[src/rtl/mem_dma_init_if.sv]
// Memory read/write port bundle for the init/copy DMA engine.
// Read response returns one cycle after rready; writes are fire-and-forget.
interface mem_dma_init_if;
  logic        rready;
  logic [29:0] raddr;
  logic        rresp;
  logic [31:0] rdata;
  logic        wready;
  logic [29:0] waddr;
  logic [31:0] wdata;
  logic [3:0]  wstrb;

  modport master (
    output rready, raddr, wready, waddr, wdata, wstrb,
    input  rresp, rdata
  );

  modport slave (
    input  rready, raddr, wready, waddr, wdata, wstrb,
    output rresp, rdata
  );
endinterface

[src/rtl/mem_dma_init.sv]
// Word DMA engine: memory-to-memory copy or constant fill, one word per cycle.
// All outputs registered; copy done at len+3 cycles after start, fill at len+1.
module mem_dma_init #(
  parameter int LENW = 16
) (
  input  logic            clk,
  input  logic            resetb,
  input  logic            start,
  input  logic [29:0]     src_addr,
  input  logic [29:0]     dst_addr,
  input  logic [LENW-1:0] len,
  input  logic            fill_en,
  input  logic [31:0]     fill_data,
  input  logic            abort,
  output logic            busy,
  output logic            done,
  output logic            err,
  mem_dma_init_if.master  mem
);

  typedef enum logic [1:0] {IDLE, RUN, DRAIN, FINISH} state_t;

  state_t          state, state_n;
  logic            fill_q, fill_n;
  logic [31:0]     fdat_q, fdat_n;
  logic [LENW-1:0] rcnt_q, rcnt_n;
  logic [LENW-1:0] wcnt_q, wcnt_n;
  logic [29:0]     wptr_q, wptr_n;
  logic            rpend_q, rpend_n;
  logic            rready_q, rready_n;
  logic [29:0]     raddr_q, raddr_n;
  logic            wready_q, wready_n;
  logic [29:0]     waddr_q, waddr_n;
  logic [31:0]     wdata_q, wdata_n;
  logic [3:0]      wstrb_q;
  logic            busy_q, done_q, err_q, done_n, err_n;
  logic            issue_w, overlap;

  // A copy whose destination starts inside the source window would read back
  // its own writes, so it is rejected up front.
  assign overlap = (dst_addr > src_addr) && (dst_addr < (src_addr + 30'(len)));

  always_ff @(posedge clk or negedge resetb) begin
    if (!resetb) state <= IDLE;
    else         state <= state_n;
  end

  always_comb begin
    state_n  = state;
    fill_n   = fill_q;
    fdat_n   = fdat_q;
    rcnt_n   = rcnt_q;
    wcnt_n   = wcnt_q;
    wptr_n   = wptr_q;
    rpend_n  = rpend_q;
    rready_n = rready_q;
    raddr_n  = raddr_q;
    wready_n = wready_q;
    waddr_n  = waddr_q;
    wdata_n  = wdata_q;
    err_n    = 1'b0;
    issue_w  = 1'b0;
    case (state)
      IDLE: begin
        rready_n = 1'b0;
        wready_n = 1'b0;
        rpend_n  = 1'b0;
        if (start) begin
          if (len == '0) begin
            state_n = FINISH;
          end else if (!fill_en && overlap) begin
            err_n = 1'b1;
          end else begin
            state_n = RUN;
            fill_n  = fill_en;
            fdat_n  = fill_data;
            if (fill_en) begin
              wready_n = 1'b1;
              waddr_n  = dst_addr;
              wdata_n  = fill_data;
              wptr_n   = dst_addr + 30'd1;
              wcnt_n   = len - LENW'(1);
              if (len == LENW'(1)) state_n = DRAIN;
            end else begin
              rready_n = 1'b1;
              raddr_n  = src_addr;
              rcnt_n   = len - LENW'(1);
              wptr_n   = dst_addr;
              wcnt_n   = len;
            end
          end
        end
      end
      RUN, DRAIN: begin
        rpend_n = rready_q;
        issue_w = fill_q ? (wcnt_q != '0) : (rpend_q && mem.rresp && (wcnt_q != '0));
        wready_n = issue_w;
        if (issue_w) begin
          waddr_n = wptr_q;
          wptr_n  = wptr_q + 30'd1;
          wcnt_n  = wcnt_q - LENW'(1);
          wdata_n = fill_q ? fdat_q : mem.rdata;
        end
        if (state == RUN) begin
          if (fill_q) begin
            if (issue_w && (wcnt_q == LENW'(1))) state_n = DRAIN;
          end else if (rready_q) begin
            if (rcnt_q == '0) begin
              rready_n = 1'b0;
              state_n  = DRAIN;
            end else begin
              raddr_n = raddr_q + 30'd1;
              rcnt_n  = rcnt_q - LENW'(1);
            end
          end
        end else if (wready_q && (wcnt_q == '0)) begin
          state_n = FINISH;
        end
        // Abort drops everything, including a read response still in flight.
        if (abort) begin
          state_n  = IDLE;
          rready_n = 1'b0;
          wready_n = 1'b0;
          rpend_n  = 1'b0;
        end
      end
      FINISH: begin
        state_n  = IDLE;
        rready_n = 1'b0;
        wready_n = 1'b0;
      end
      default: state_n = IDLE;
    endcase
    done_n = (state_n == FINISH);
  end

  always_ff @(posedge clk or negedge resetb) begin
    if (!resetb) begin
      fill_q   <= 1'b0;
      fdat_q   <= '0;
      rcnt_q   <= '0;
      wcnt_q   <= '0;
      wptr_q   <= '0;
      rpend_q  <= 1'b0;
      rready_q <= 1'b0;
      raddr_q  <= '0;
      wready_q <= 1'b0;
      waddr_q  <= '0;
      wdata_q  <= '0;
      wstrb_q  <= '0;
      busy_q   <= 1'b0;
      done_q   <= 1'b0;
      err_q    <= 1'b0;
    end else begin
      fill_q   <= fill_n;
      fdat_q   <= fdat_n;
      rcnt_q   <= rcnt_n;
      wcnt_q   <= wcnt_n;
      wptr_q   <= wptr_n;
      rpend_q  <= rpend_n;
      rready_q <= rready_n;
      raddr_q  <= raddr_n;
      wready_q <= wready_n;
      waddr_q  <= waddr_n;
      wdata_q  <= wdata_n;
      wstrb_q  <= {4{wready_n}};
      busy_q   <= (state_n != IDLE);
      done_q   <= done_n;
      err_q    <= err_n;
    end
  end

  assign busy       = busy_q;
  assign done       = done_q;
  assign err        = err_q;
  assign mem.rready = rready_q;
  assign mem.raddr  = raddr_q;
  assign mem.wready = wready_q;
  assign mem.waddr  = waddr_q;
  assign mem.wdata  = wdata_q;
  assign mem.wstrb  = wstrb_q;

endmodule

[src/flat_wrapper.sv]
// flat-port wrapper written by rule: the top's interface ports become plain ports
module mem_dma_init_flat 
#(
  parameter int LENW = 16
)
  (clk, resetb, start, src_addr, dst_addr, len, fill_en, fill_data, abort, busy, done, err, mem_rready, mem_raddr, mem_wready, mem_waddr, mem_wdata, mem_wstrb, mem_rresp, mem_rdata);
  mem_dma_init_if mem_i ();
  input  logic clk;
  input  logic resetb;
  input  logic start;
  input  logic [29:0] src_addr;
  input  logic [29:0] dst_addr;
  input  logic [LENW-1:0] len;
  input  logic fill_en;
  input  logic [31:0] fill_data;
  input  logic abort;
  output logic busy;
  output logic done;
  output logic err;
  output wire logic [$bits(mem_i.rready)-1:0] mem_rready;
  output wire logic [$bits(mem_i.raddr)-1:0] mem_raddr;
  output wire logic [$bits(mem_i.wready)-1:0] mem_wready;
  output wire logic [$bits(mem_i.waddr)-1:0] mem_waddr;
  output wire logic [$bits(mem_i.wdata)-1:0] mem_wdata;
  output wire logic [$bits(mem_i.wstrb)-1:0] mem_wstrb;
  input wire logic [$bits(mem_i.rresp)-1:0] mem_rresp;
  input wire logic [$bits(mem_i.rdata)-1:0] mem_rdata;
  assign mem_rready = mem_i.rready;
  assign mem_raddr = mem_i.raddr;
  assign mem_wready = mem_i.wready;
  assign mem_waddr = mem_i.waddr;
  assign mem_wdata = mem_i.wdata;
  assign mem_wstrb = mem_i.wstrb;
  assign mem_i.rresp = mem_rresp;
  assign mem_i.rdata = mem_rdata;
  mem_dma_init #(.LENW(LENW)) u_core (.clk(clk), .resetb(resetb), .start(start), .src_addr(src_addr), .dst_addr(dst_addr), .len(len), .fill_en(fill_en), .fill_data(fill_data), .abort(abort), .busy(busy), .done(done), .err(err), .mem(mem_i));
endmodule
[config.mk]
export PLATFORM = asap7
export DESIGN_NAME = mem_dma_init_flat
export DESIGN_NICKNAME = d
export VERILOG_FILES = /design/src/rtl/mem_dma_init_if.sv /design/src/rtl/mem_dma_init.sv /design/src/flat_wrapper.sv
export SDC_FILE = /design/constraint.sdc
export NUM_CORES = 1
export LEC_CHECK = 0
export ABC_AREA = 0
export BUFFER_PORTS_ARGS = -buffer_cell BUFx4_ASAP7_75t_R
export CORE_MARGIN = 1
export CORE_UTILIZATION = 45
export CORNER = WC
export DETAILED_ROUTE_END_ITERATION = 10
export GPL_ROUTABILITY_DRIVEN = 0
export PLACE_DENSITY = 0.64
export SLEW_MARGIN = 20
export SYNTH_ARGS = -nofsm -noshare
export SYNTH_HDL_FRONTEND = slang
export SYNTH_SLANG_ARGS = --single-unit
[constraint.sdc]
# times in ps, capacitances in fF
create_clock -name clk -period 1085 [get_ports clk]
set_input_delay 108.5 -clock clk [delete_from_list [all_inputs] [get_ports clk]]
set_output_delay 108.5 -clock clk [all_outputs]
set_load 3 [all_outputs]
# [Yosys cells after proc, flatten, opt, wreduce, memory -nomap -nowiden]
# Cells that the tools add are included.
[word_totals] reg_bits=196 latchBits=0 ram_bits=0 romBits=0 input_bits=146 elab_cells=144 mem_count=0
[op_classes] n_addsub=7 mul=0 div=0 order_cmp=2 n_eq_ne=18 n_shift=0 mux=79 bitwise=2 n_reduce_logical=20
[op_table] op="30-bit 2-to-1 mux" n=18
[op_table] op="16-bit 2-to-1 mux" n=13
[op_table] op="32-bit 2-to-1 mux" n=6
[op_table] op="30-bit case mux with 2 select lines" n=3
[op_table] op="30-bit by 1-bit adder with 30-bit output (second input constant)" n=3
[op_table] op="16-bit case mux with 2 select lines" n=2
[op_table] op="32-bit case mux with 2 select lines" n=1
[op_table] op="16-bit zero test" n=3
[op_table] op="16-bit by 1-bit subtractor with 16-bit output (second input constant)" n=3
[op_table] op="16-bit by 1-bit == test with 1-bit output (second input constant)" n=2
[op_table] op="30-bit by 16-bit adder with 30-bit output" n=1
[op_table] op="30-bit > comparator" n=1
[op_table] op="30-bit < comparator" n=1
[op_table] op="2-bit 2-to-1 mux" n=12
[op_table] op="1-bit 2-to-1 mux" n=20
[op_table] op="16-bit nonzero test" n=1
[op_table] op="2-bit inequality test (second input constant)" n=7
[op_table] op="9-bit AND reduction" n=1
[op_table] op="2-bit == test (second input constant)" n=3
[op_table] op="1-bit logical AND" n=6
[op_table] op="2-bit by 1-bit inequality test with 1-bit output (second input constant)" n=3
[op_table] op="1-bit case mux with 3 select lines" n=2
[op_table] op="2-bit case mux with 3 select lines" n=1
[op_table] op="6-bit AND reduction" n=1
[op_table] op="12 further kinds" n=14

# [Logic depth before layout (Yosys ltp)]
# Gate-level depths: netlist of run 1.
[depth] depth_word=10 depth_mapped=16

# [Least setup slack after synthesis of run 1]
# No wires, ideal clock.
[synth_path] kind="register to register" from="register u_core.wptr_q[0]" to="register u_core.wptr_q[29]" setup_ps=12.0 arrival_time_ps=969.4 required_time_ps=1073.0 setup_slack_ps=103.7 stages_incl_launch_ff=14 n_path_buf=0 period_less_slack_ps=981.3 path_cell_list="DFFASRHQNx1 -> OR5x1 -> OR4x1 -> OR5x1 -> OR5x1 -> OR5x1 -> OR2x2 -> OR3x1 -> OR4x1 -> OR3x1 -> OR3x1 -> AO21x1 -> OA21x2 -> AO21x1"
[synth_between] elab_chain_len=3
[synth_lines] element="from (decl)" line="mem_dma_init.sv:28" text="logic [29:0] wptr_q, wptr_n;"
[synth_lines] element="from (signal assigned)" line="mem_dma_init.sv:159" text="wptr_q <= wptr_n;"
[synth_lines] element="30-bit by 1-bit adder with 30-bit output" line="mem_dma_init.sv:100" text="wptr_n = wptr_q + 30'd1;"
[synth_lines] element="30-bit 2-to-1 mux" line="mem_dma_init.sv:98" text="if (issue_w) begin"
[synth_lines] element="30-bit case mux with 2 select lines" line="mem_dma_init.sv:63" text="case (state)"
# No other way between the ends. The select of a mux whose other input is x is not followed.
# A chain may end at the register's enable or synchronous reset.

# [Worst setup path after layout of run 1]
[layout_path] from="register u_core.wptr_q[2]" to="register u_core.wptr_q[29]"
# The elaborated chain is that of the path after synthesis.

==> metrics.md, run 1 <==
| Metric | Value |
|---|---|
| Outcome | finished clean |
| Rows | 85 |
| Power Total | 924.7 uW |
| Chip width | 25.30 um |
| Multi-input logic area | 145.8 um^2 |
| Pleak | between 2 and 3 uW |
| First-pass GRT wire length | 9880 um |
| Die Height | 25.30 um |
| CP arrival | 1139 ps |
| Hold crit path type | in2async |
| CTS tree | done |
| Final WS setup | 55.72 ps |
| Most common cell on crit path | OR5x1 |
| Largest net degree at the start of global routing | 83 |
| Port buffer count | 246 |
| Kind of critical path | reg2reg |
| PostCTS Resize Cnt | 0 |
| Fmax | 0.9716 GHz |
| Synth Instances | 1907 |
| Clock skew | 11.13 ps |
| Setup_tns | 0 ps |
| Yosys warns | 1 |
| CP endpoint kind | register |
| M2 WL | 2447 um |
| Num ports | 247 |
| DP HPWL | slightly below 5000 um |
| Deepest clock path buffer count | 2 |
| Routed via count | approximately 20000 |
| GR Util All Layers | 12.26% |
| Ratio of cells with drive above 1 in the final layout | 36.67% |
| Worst-margin pin slew | about 240 ps |
| Clock-pin slew of the registers on the worst-case setup and hold paths | 22 ps |
| CP Cell Sequence | OR5x1 -> OR4x1 -> OR5x1 -> OR5x1 -> OR5x1 -> OR2x2 -> OR3x1 -> OR4x1 -> OR3x1 -> OR3x1 -> AO21x1 -> OA21x2 -> AO21x1 |
| Post-place setup slack | 68.78 ps |
| Area contributors post-synth | DFFASRHQNx1 (30%), OA211x2 (5.8%), XNOR2x2 (5.3%), NAND2x1 (5.2%), BUFx2 (4.6%) |
| Gr ovfl total | 0 |
| RSZ-0062 raised after global routing | no |
| Power density cells | 3274 nW/um^2 |
| Fin crit period | 1029 ps |
| CTS buffer count | 17 |
| N_diodes | 0 |
| VDD IR-drop max | 1055 uV |
| CTS Root Cell | BUFx8 |
| WL M3 | 3234 um |
| Antenna viol nets, final | 0 |
| Nets@finish | between 2000 and 2500 |
| Largest stage delay, worst path | 112 ps |
| Finished Layout Cells | 2425 |
| Dominant cell type by area after synthesis | DFFASRHQNx1 |
| CORE AREA | 532.9 um^2 |
| Final hold vios | 0 |
| Sequential cell area | roughly 74 um^2 |
| Via density | 8.155 |
| Fin crit share | 94.86% |
| P&R area growth vs syn | 15.63% |
| Netlist cell types | 40 |
| Drt initial violations | 457 |
| Pins Over Slew Limit | 0 |
| Slowest-stage cell, CP | DFFASRHQNx1 |
| Filler instances | 2849 |
| Max Cap Viol | 0 |
| Post-Route WL | 6566 um |
| Avg Inst Size Synth | ~0.13 um^2 |
| CP Max Fanout | 6 |
| Placed Instances | about 2400 |
| Slew Limit Headroom | 25.94% |
| Starting Density | 45.84% |
| Register area share after synthesis | 30.26% |
| Post-Syn Area | 244.3 um^2 |
| Per-cell routed wire length | 2.708 um |
| Drt first pass iters | 4 |
| DR WL M4 | 695 um |
| Flops & latches, synth | a little under 200 |
| H-tree depth | 4 |
| Num Clock Sinks | about 200 |
| Crit start category | register |
| Die ar. | 640.0 um^2 |
| Endpoints failing setup | 0 |
| Vias in the first global route | around 17000 |
| Later-pin clock latency in the skew report | around 120 ps |
| Top cell type's share of synthesized area | approximately 30% |
| WP data required | 1195 ps |
| DRC | 0 |
-- timing repair --
action                                 4_1_cts  5_1_grt
endpoints found under the hold margin        0       32
hold buffers                                 0        1
setup buffers                                0        0
-- metal layers --
| metal | vias up | GRT usage, % | share of wire [%] |
|---|---|---|---|
| M4 | 150 | 3.207 | 11 |
| M5 | 0 | 3.003 | 2.9 |
| M7 | - | 0 | 0 |
| M6 | 0 | 0 | 0 |
| M1 | 7175 | - | - |
| M3 | 1348 | 24.83 | 49 |
| M2 | 11104 | 28.75 | 37 |
-- cells in the mapped netlist --
cell type,n
INVx1,198
OA211x2,122
AO22x1,55
AND2x2,63
NAND2x1,145
AND3x1,77
OA33x2,1
XOR2x2,45
XNOR2x2,81
AO32x1,29
OR5x1,8
OAI22x1,4
AO33x2,1
OR4x1,18
AOI211x1,7
NOR2x1,60
AO31x2,4
AO221x1,34
OAI21x1,35
INVx8,31
AOI21x1,62
OA221x2,1
OA21x2,85
INVx2,1
OR2x2,33
OR3x1,104
AND5x1,13
BUFx2,154
BUFx3,1
AO211x2,4
TIEHIx1,1
AOI22x1,25
NAND3x1,4
AND4x1,31
AOI221x1,2
MAJx2,40
OA22x2,4
AO21x1,128
DFFASRHQNx1,195
OA31x2,1
-- path summary, 6_finish.rpt --
path | from | end | slack [ps] | cells after the start
max | u_core.wptr_q[2]$_DFFE_PN0P_ | u_core.wptr_q[29]$_DFFE_PN0P_ | 56 | 13
max in group asynchronous | resetb | u_core.wptr_q[11]$_DFFE_PN0P_ | 792 | 4
max reg2reg | u_core.wptr_q[2]$_DFFE_PN0P_ | u_core.wptr_q[29]$_DFFE_PN0P_ | 56 | 13
min | resetb | u_core.mem.wdata[28]$_DFFE_PN0P_ | 15 | 2
min in group clk | abort | u_core.mem.rready$_DFFE_PN0P_ | 32 | 3
min reg2reg | u_core.mem.waddr[1]$_DFFE_PN0P_ | u_core.mem.waddr[1]$_DFFE_PN0P_ | 84 | 1
-- cell usage in the layout (no fill, tap or decap), types with 7 or more instances in the layout --
master / synthesis / layout
AOI21x1: 62 / 62
AND3x1: 77 / 77
AOI22x1: 25 / 25
AOI211x1: 7 / 7
XOR2x2: 45 / 45
DFFASRHQNx1: 195 / 195
OR4x1: 18 / 18
OA211x2: 122 / 122
AND5x1: 13 / 13
TIEHIx1: 1 / 195
BUFx3: 1 / 8
BUFx16f: 0 / 16
INVx1: 198 / 198
BUFx4: 0 / 245
OA21x2: 85 / 85
OR5x1: 8 / 8
NAND2x1: 145 / 145
BUFx2: 154 / 14
AO22x1: 55 / 55
AO221x1: 34 / 34
OAI21x1: 35 / 35
MAJx2: 40 / 40
INVx8: 31 / 31
AO21x1: 128 / 127
NOR2x1: 60 / 60
OR2x2: 33 / 33
OR3x1: 104 / 104
AO32x1: 29 / 29
AND2x2: 63 / 63
BUFx5: 0 / 7
XNOR2x2: 81 / 81
AND4x1: 31 / 31
-- cell type report --
type | instances | share of cell area [%]
Multi-Input combinational cell | 1326 | 51.61
Inverter | 230 | 4.687
Tap cell | 170 | 1.755
Timing Repair Buffer | 277 | 10.07
Sequential cell | 195 | 26.17
Clock inverter | 11 | 0.6349
Tie cell | 195 | 3.020
Clock buffer | 21 | 2.055
-- where the power goes --
part           internal [uW]  switching, uW  leakage [uW]
registers                258           63.7         0.487
logic                    212            219          2.17
clock network           94.2           75.2         0.145
-- through the flow --
step,utilization [%],hold WS [ps],area [um^2]
4_1_cts,52.91,10.81,281.9
3_3_place_gp,51.48,83.97,274.3
3_5_place_dp,51.48,84.44,274.3
6_report,53.00,14.95,282.4
2_1_floorplan,-,80.25,252.7
5_1_grt,53.00,7.263,282.4
-- kinds of logic (layout without fill, tap and decap cells) --
family / after synthesis / count (layout) / share of synthesized area [%]
and+or+nand+nor: 556 / 556 / 20.58
buffers and inverters: 385 / 539 / 10.05
DFF: 195 / 195 / 30.26
xor gates and xnor gates: 126 / 126 / 8.273
adders and majority gates: 40 / 40 / 2.149
other: 1 / 195 / 0.01791
AOI/OAI and AO/OA: 604 / 604 / 28.67
-- sequential cells by signal, summed over array words and instances, names as in the netlist, 2 cells and up --
name and flops:
u_core.mem.waddr 30, u_core.state 2, u_core.wcnt_q 16, u_core.wptr_q 30, u_core.mem.wdata 32, u_core.rcnt_q 16
u_core.mem.raddr 30, u_core.fdat_q 32
-- critical path, delay by kind of cell, from the launching register on --
kind	cells	cell delay [ps]
compound gates	3	101
flops	1	112
simple gates	10	800
No activity file was read; power rests on OpenSTA's default activity.
==> run 2, diff against run 1 <==
clock period = 1080 ps   (was 1085 ps; I/O delays follow)
==> run 2 against run 1 <==
Effect of this change:
- sequential share of layout area about the same
- clock power down 2%
- highest routed layer unchanged
- sequential power hardly changed
- critical path type unchanged
==> metrics.md, run 2 (same netlist as run 1, synthesis figures left out) <==
| Metric | Value |
|---|---|
| WP data required | 1187 ps (was 1195 ps) |
| Drt initial violations | 440 (was 457) |
| Pleak | 2.811 uW (was 2.800 uW) |
| Fin crit period | 1041 ps (was 1029 ps) |
| First-pass GRT wire length | 9831 um (was 9880 um) |
| Clock skew | 9.764 ps (was 11.13 ps) |
| Final hold vios | 0 (unchanged) |
| DRC | 0 (unchanged) |
| Cts hold-fix bufs | 0 (unchanged) |
| Die Height | 25.30 um (unchanged) |
| FF-to-FF Start | u_core.wptr_q[4]$_DFFE_PN0P_ (was u_core.wptr_q[2]$_DFFE_PN0P_) |
| P&R area growth vs syn | 15.71% (was 15.63%) |
| Num ports | 247 (unchanged) |
| Post-CTS setup buffers | 0 (unchanged) |
| PostCTS Resize Cnt | 0 (unchanged) |
| H-tree depth | 4 (unchanged) |
| Nets@finish | 2391 (was 2388) |
| Ratio of cells with drive above 1 in the final layout | 36.76% (was 36.67%) |
| Rows | 85 (unchanged) |
| Max Cap Viol | 0 (unchanged) |
| CTS Root Cell | BUFx8 (unchanged) |
| Outcome | finished clean (unchanged) |
| Endpoints failing setup | 0 (unchanged) |
| Via density | 8.194 (was 8.155) |
| Crit start category | register (unchanged) |
| VDD IR-drop max | 1228 uV (was 1055 uV) |
| Most frequent cells in the layout | BUFx4 (245), INVx1 (198), DFFASRHQNx1 (195), TIEHIx1 (195), NAND2x1 (145) (unchanged) |
| Worst-margin pin slew | 250.8 ps (was 237.0 ps) |
| Clock-pin slew of the registers on the worst-case setup and hold paths | 22 ps (about the same) |
| CTS buffer count | 17 (unchanged) |
| Largest net degree at the start of global routing | 111 (was 83) |
| Kind of critical path | reg2reg (unchanged) |
| Worst reg2reg endpoint | u_core.wptr_q[29]$_DFFE_PN0P_ (unchanged) |
| Antenna viol nets, final | 0 (unchanged) |
| Deepest clock path buffer count | 2 (unchanged) |
| Drt first pass iters | 4 (unchanged) |
| Vias in the first global route | 17341 (was 17431) |
| CP Max Fanout | 6 (unchanged) |
| Multi-input logic area | 145.8 um^2 (unchanged) |
| Fin crit share | 96.38% (was 94.86%) |
| Gr ovfl total | 0 (unchanged) |
| CORE AREA | 532.9 um^2 (unchanged) |
| N_diodes | 0 (unchanged) |
| CP endpoint kind | register (unchanged) |
| R2R depth | 13 (unchanged) |
| Later-pin clock latency in the skew report | 121 ps (was 122 ps) |
| GR Util All Layers | 12.16% (was 12.26%) |
| Post-Route WL | 6579 um (was 6566 um) |
| DR WL M4 | 675 um (was 695 um) |
| Per-cell routed wire length | 2.710 um (was 2.708 um) |
| Die ar. | 640.0 um^2 (unchanged) |
| R2R setup slack | 39 ps (was 56 ps) |
| Power Total | 925.7 uW (was 924.7 uW) |
| M2 WL | 2492 um (was 2447 um) |
| Fmax | 0.9607 GHz (was 0.9716 GHz) |
| CTS tree | done (unchanged) |
| WL M3 | 3214 um (was 3234 um) |
| Routed via count | 19894 (was 19777) |
| Filler instances | 2890 (was 2849) |
| DP HPWL | 4881 um (about the same) |
| Power density cells | 3275 nW/um^2 (was 3274 nW/um^2) |
| Sequential cell area | 73.92 um^2 (unchanged) |
| Setup_tns | 0 ps (unchanged) |
| Slew Limit Headroom | 21.62% (was 25.94%) |
| CP arrival | 1148 ps (was 1139 ps) |
| Pins Over Slew Limit | 0 (unchanged) |
| Chip width | 25.30 um (unchanged) |
| Port buffer count | 246 (unchanged) |
| Hold crit path type | in2async (unchanged) |
| Num Clock Sinks | 195 (unchanged) |
| RSZ-0062 raised after global routing | no (unchanged) |
| Starting Density | 45.84% (unchanged) |
| Most common cell after layout, fill and taps aside | BUFx4 (unchanged) |
## run 2: cell types whose count changed in the layout (fill, tap and decap cells not counted), sizes merged
cell	delta
BUF	+1
CKINVDC	-1
INV	+3
## run 2: area by class of cell
type / instances / share of cell area [%]
multi-input cells: 1326 / 51.57
flip-flops and latches: 195 / 26.15
clock buffers: 19 / 1.929
repair buffers: 280 / 10.30
tie cells: 195 / 3.018
clock inverters: 13 / 0.5881
inverters: 230 / 4.684
well taps: 170 / 1.754
## run 2: per-stage QoR
| stage | std cells | setup slack, ps | util (%) | instance area, um^2 | hold WS, ps |
|---|---|---|---|---|---|
| floorplan | 2101 | 98.65 | - | 252.7 | 79.75 |
| global placement | 2392 | 67.76 | 51.53 | 274.6 | 83.87 |
| detailed placement | 2392 | 57.74 | 51.53 | 274.6 | 83.99 |
| CTS | 2424 | 44.63 | 52.87 | 281.7 | 3.641 |
| global route | 2428 | 16.60 | 53.04 | 282.6 | 3.634 |
| finish | 2428 | 39.05 | 53.04 | 282.6 | 6.692 |
## run 2: how the worst max path moves through the flow
stage | startpoint | end | slack (ps)
6_report | u_core.wptr_q[4]$_DFFE_PN0P_ | u_core.wptr_q[29]$_DFFE_PN0P_ | 39
3_5_place_dp | u_core.wptr_q[4]$_DFFE_PN0P_ | u_core.wptr_q[29]$_DFFE_PN0P_ | 58
4_1_cts | u_core.wptr_q[4]$_DFFE_PN0P_ | u_core.wptr_q[29]$_DFFE_PN0P_ | 45
3_3_place_gp | u_core.wptr_q[4]$_DFFE_PN0P_ | u_core.wptr_q[29]$_DFFE_PN0P_ | 68
2_1_floorplan | u_core.wptr_q[0]$_DFFE_PN0P_ | u_core.wptr_q[29]$_DFFE_PN0P_ | 99
5_1_grt | u_core.wptr_q[4]$_DFFE_PN0P_ | u_core.wptr_q[29]$_DFFE_PN0P_ | 17
## run 2: critical path, cell delays in order, from the launching register on
cell and delay [ps]:
DFFASRHQNx1 111, OR5x1 107, OR4x1 94, OR5x1 106
OR5x1 102, OR5x1 99, OR2x2 53, OR3x1 65
OR4x1 76, OR3x1 60, OR3x1 48, AO21x1 33
OA21x2 37, AO21x1 34
## run 2: power breakdown
group          leakage [uW]  switching (uW)  internal [uW]
clock                 0.139            75.5           90.0
combinational          2.19             219            215
sequential            0.487            64.2            259
## run 2: per-layer routing
metal	GRT usage (%)	part of all wire, %
M6	0	0
M5	2.996	3.0
M7	0	0
M4	3.225	10
M3	24.51	49
M2	28.63	38
==> run 3, diff against run 2 <==
CORE_UTILIZATION = 37   (was 45)
GPL_TIMING_DRIVEN = 0   (was unset)
PLACE_DENSITY = unset   (was 0.64)
==> run 3 against run 2 <==
Effect of this change:
- highest routed layer is now M7
- largest power group unchanged
- combinational power is 5.3% higher
- core utilization down 8.6 points
- final cell count up 6.3%
==> metrics.md, run 3 (same netlist as run 1, synthesis figures left out) <==
| Metric | Value |
|---|---|
| Vias in the first global route | 18181 (was 17341) |
| Worst reg2reg endpoint | u_core.wptr_q[29]$_DFFE_PN0P_ (unchanged) |
| Clock-pin slew of the registers on the worst-case setup and hold paths | 21 ps (was 22 ps) |
| Starting Density | 37.52% (was 45.84%) |
| CP bufs+invs | 0 (unchanged) |
| DRC | 0 (unchanged) |
| Final Core Density | 44.47% (was 53.04%) |
| Antenna viol nets, final | 0 (unchanged) |
| RSZ-0062 raised after global routing | no (unchanged) |
| N_diodes | 0 (unchanged) |
| Setup_tns | 0 ps (unchanged) |
| Chip width | 27.69 um (was 25.30 um) |
| Largest net degree at the start of global routing | 70 (was 111) |
| R2R depth | 13 (unchanged) |
| Slowest-stage cell, CP | OR5x1 (was DFFASRHQNx1) |
| Final WS setup | 22.72 ps (was 39.05 ps) |
| Deepest clock path buffer count | 2 (unchanged) |
| Slew Limit Headroom | 44.68% (was 21.62%) |
| PostCTS Resize Cnt | 0 (unchanged) |
| VDD IR-drop max | 1713 uV (was 1228 uV) |
| Post-CTS setup buffers | 0 (unchanged) |
| Per-cell routed wire length | 3.075 um (was 2.710 um) |
| M2 WL | 2949 um (was 2492 um) |
| Most common cell after layout, fill and taps aside | BUFx4 (unchanged) |
| Fmax | 0.9458 GHz (was 0.9607 GHz) |
| Sequential cell area | 73.92 um^2 (unchanged) |
| Nets@finish | 2479 (was 2391) |
| Post-Route WL | 7940 um (was 6579 um) |
| CP Max Fanout | 6 (unchanged) |
| Grt M2 use | 28.10% (was 28.63%) |
| CTS tree | done (unchanged) |
| M4 usage | 4.251% (was 3.225%) |
| Max Cap Viol | 0 (unchanged) |
| Power density cells | 3282 nW/um^2 (was 3275 nW/um^2) |
| Die ar. | 766.9 um^2 (was 640.0 um^2) |
| Clock skew | 10.88 ps (was 9.764 ps) |
| R2R setup slack | 23 ps (was 39 ps) |
| Rows | 94 (was 85) |
| Drt first pass iters | 4 (unchanged) |
| Kind of critical path | reg2reg (unchanged) |
| Largest stage delay, worst path | 114 ps (was 111 ps) |
| CP arrival | 1165 ps (was 1148 ps) |
| Pins Over Slew Limit | 0 (unchanged) |
| Outcome | finished clean (unchanged) |
| Endpoints failing setup | 0 (unchanged) |
| Port buffer count | 207 (was 246) |
| CP Cell Sequence | OR5x1 -> OR4x1 -> OR5x1 -> OR5x1 -> OR5x1 -> OR2x2 -> OR3x1 -> OR4x1 -> OR3x1 -> OR3x1 -> AO21x1 -> OA21x2 -> AO21x1 (unchanged) |
| WL M3 | 3822 um (was 3214 um) |
| Ratio of cells with drive above 1 in the final layout | 39.09% (was 36.76%) |
| FF-to-FF Start | u_core.wptr_q[0]$_DFFE_PN0P_ (was u_core.wptr_q[4]$_DFFE_PN0P_) |
| Fin crit period | 1057 ps (was 1041 ps) |
| CTS Root Cell | BUFx8 (unchanged) |
| Cts hold-fix bufs | 0 (unchanged) |
| Most Used Layer, Global Route | M2 (unchanged) |
| M3 usage | 24.47% (was 24.51%) |
| H-tree depth | 4 (unchanged) |
| CP endpoint kind | register (unchanged) |
| DR WL M4 | 963 um (was 675 um) |
| Num ports | 247 (unchanged) |
| Delay-heaviest family, CP | simple AND/OR/NAND/NOR gates (unchanged) |
| First-pass GRT wire length | 11290 um (was 9831 um) |
| Post-place setup slack | 8.175 ps (was 57.74 ps) |
| Gr ovfl total | 0 (unchanged) |
| Num Clock Sinks | 195 (unchanged) |
| GR Util All Layers | 12.17% (was 12.16%) |
| Final hold vios | 0 (unchanged) |
| Most frequent cells in the layout | BUFx4 (206), INVx1 (198), DFFASRHQNx1 (195), TIEHIx1 (195), BUFx2 (161) (was BUFx4 (245), INVx1 (198), DFFASRHQNx1 (195), TIEHIx1 (195), NAND2x1 (145)) |
| Fin crit share | 97.90% (was 96.38%) |
| Worst-margin pin slew | 177.0 ps (was 250.8 ps) |
| Via density | 8.119 (was 8.194) |
| CORE AREA | 651.0 um^2 (was 532.9 um^2) |
| Crit start category | register (unchanged) |
| DP HPWL | 6147 um (was 4881 um) |
| Die Height | 27.69 um (was 25.30 um) |
| Hold crit path type | in2async (unchanged) |
| Later-pin clock latency in the skew report | 124 ps (was 121 ps) |
| Filler instances | 3460 (was 2890) |
| WP data required | 1188 ps (was 1187 ps) |
| Most common cell on crit path | OR5x1 (unchanged) |
| Pleak | 2.870 uW (was 2.811 uW) |
| Multi-input logic area | 145.7 um^2 (was 145.8 um^2) |
| Drt initial violations | 534 (was 440) |
| Routed via count | 20962 (was 19894) |
| CTS buffer count | 17 (unchanged) |
| P&R area growth vs syn | 18.52% (was 15.71%) |
-- run 3: power by group --
part           switching (uW)  internal (uW)
clock network            72.5           95.3
logic                     237            219
registers                63.5            259
-- run 3: layer usage --
layer	vias to the layer above	share of wire, %
M1	7357	-
M2	11903	37
M3	1550	48
M4	145	12
M5	5	2.5
M6	2	0
M7	-	0.050
-- run 3: worst max path at each step --
stage,start,endpoint,slack [ps],cells after the start
finish,u_core.wptr_q[0]$_DFFE_PN0P_,u_core.wptr_q[29]$_DFFE_PN0P_,23,13
global route,u_core.wptr_q[0]$_DFFE_PN0P_,u_core.wptr_q[29]$_DFFE_PN0P_,7,13
CTS,u_core.wptr_q[0]$_DFFE_PN0P_,u_core.wptr_q[29]$_DFFE_PN0P_,19,13
detailed placement,len[1],u_core.wcnt_q[7]$_DFFE_PN0P_,8,17
global placement,len[1],u_core.wcnt_q[7]$_DFFE_PN0P_,9,17
floorplan,u_core.wptr_q[0]$_DFFE_PN0P_,u_core.wptr_q[29]$_DFFE_PN0P_,99,13
-- run 3: final cells by class --
class | instances | share of cell area [%]
plain buffers | 155 | 3.908
clock buffers | 23 | 2.065
clock inverters | 9 | 0.3777
inverters | 230 | 4.573
multi-input cells | 1326 | 50.35
flip-flops and latches | 195 | 25.54
well taps | 236 | 2.377
tie cells | 195 | 2.946
repair buffers | 213 | 7.872
-- run 3: through the flow --
step	cell area (um^2)	hold slack, ps	total power [uW]	cells
after global placement	280.8	84.57	776.1	2544
after CTS	289.3	11.46	949.6	2579
after floorplan	252.7	79.75	638.7	2101
final	289.5	16.14	950.0	2582
after global routing	289.5	11.30	980.6	2582
after detailed placement	282.2	84.44	780.5	2547
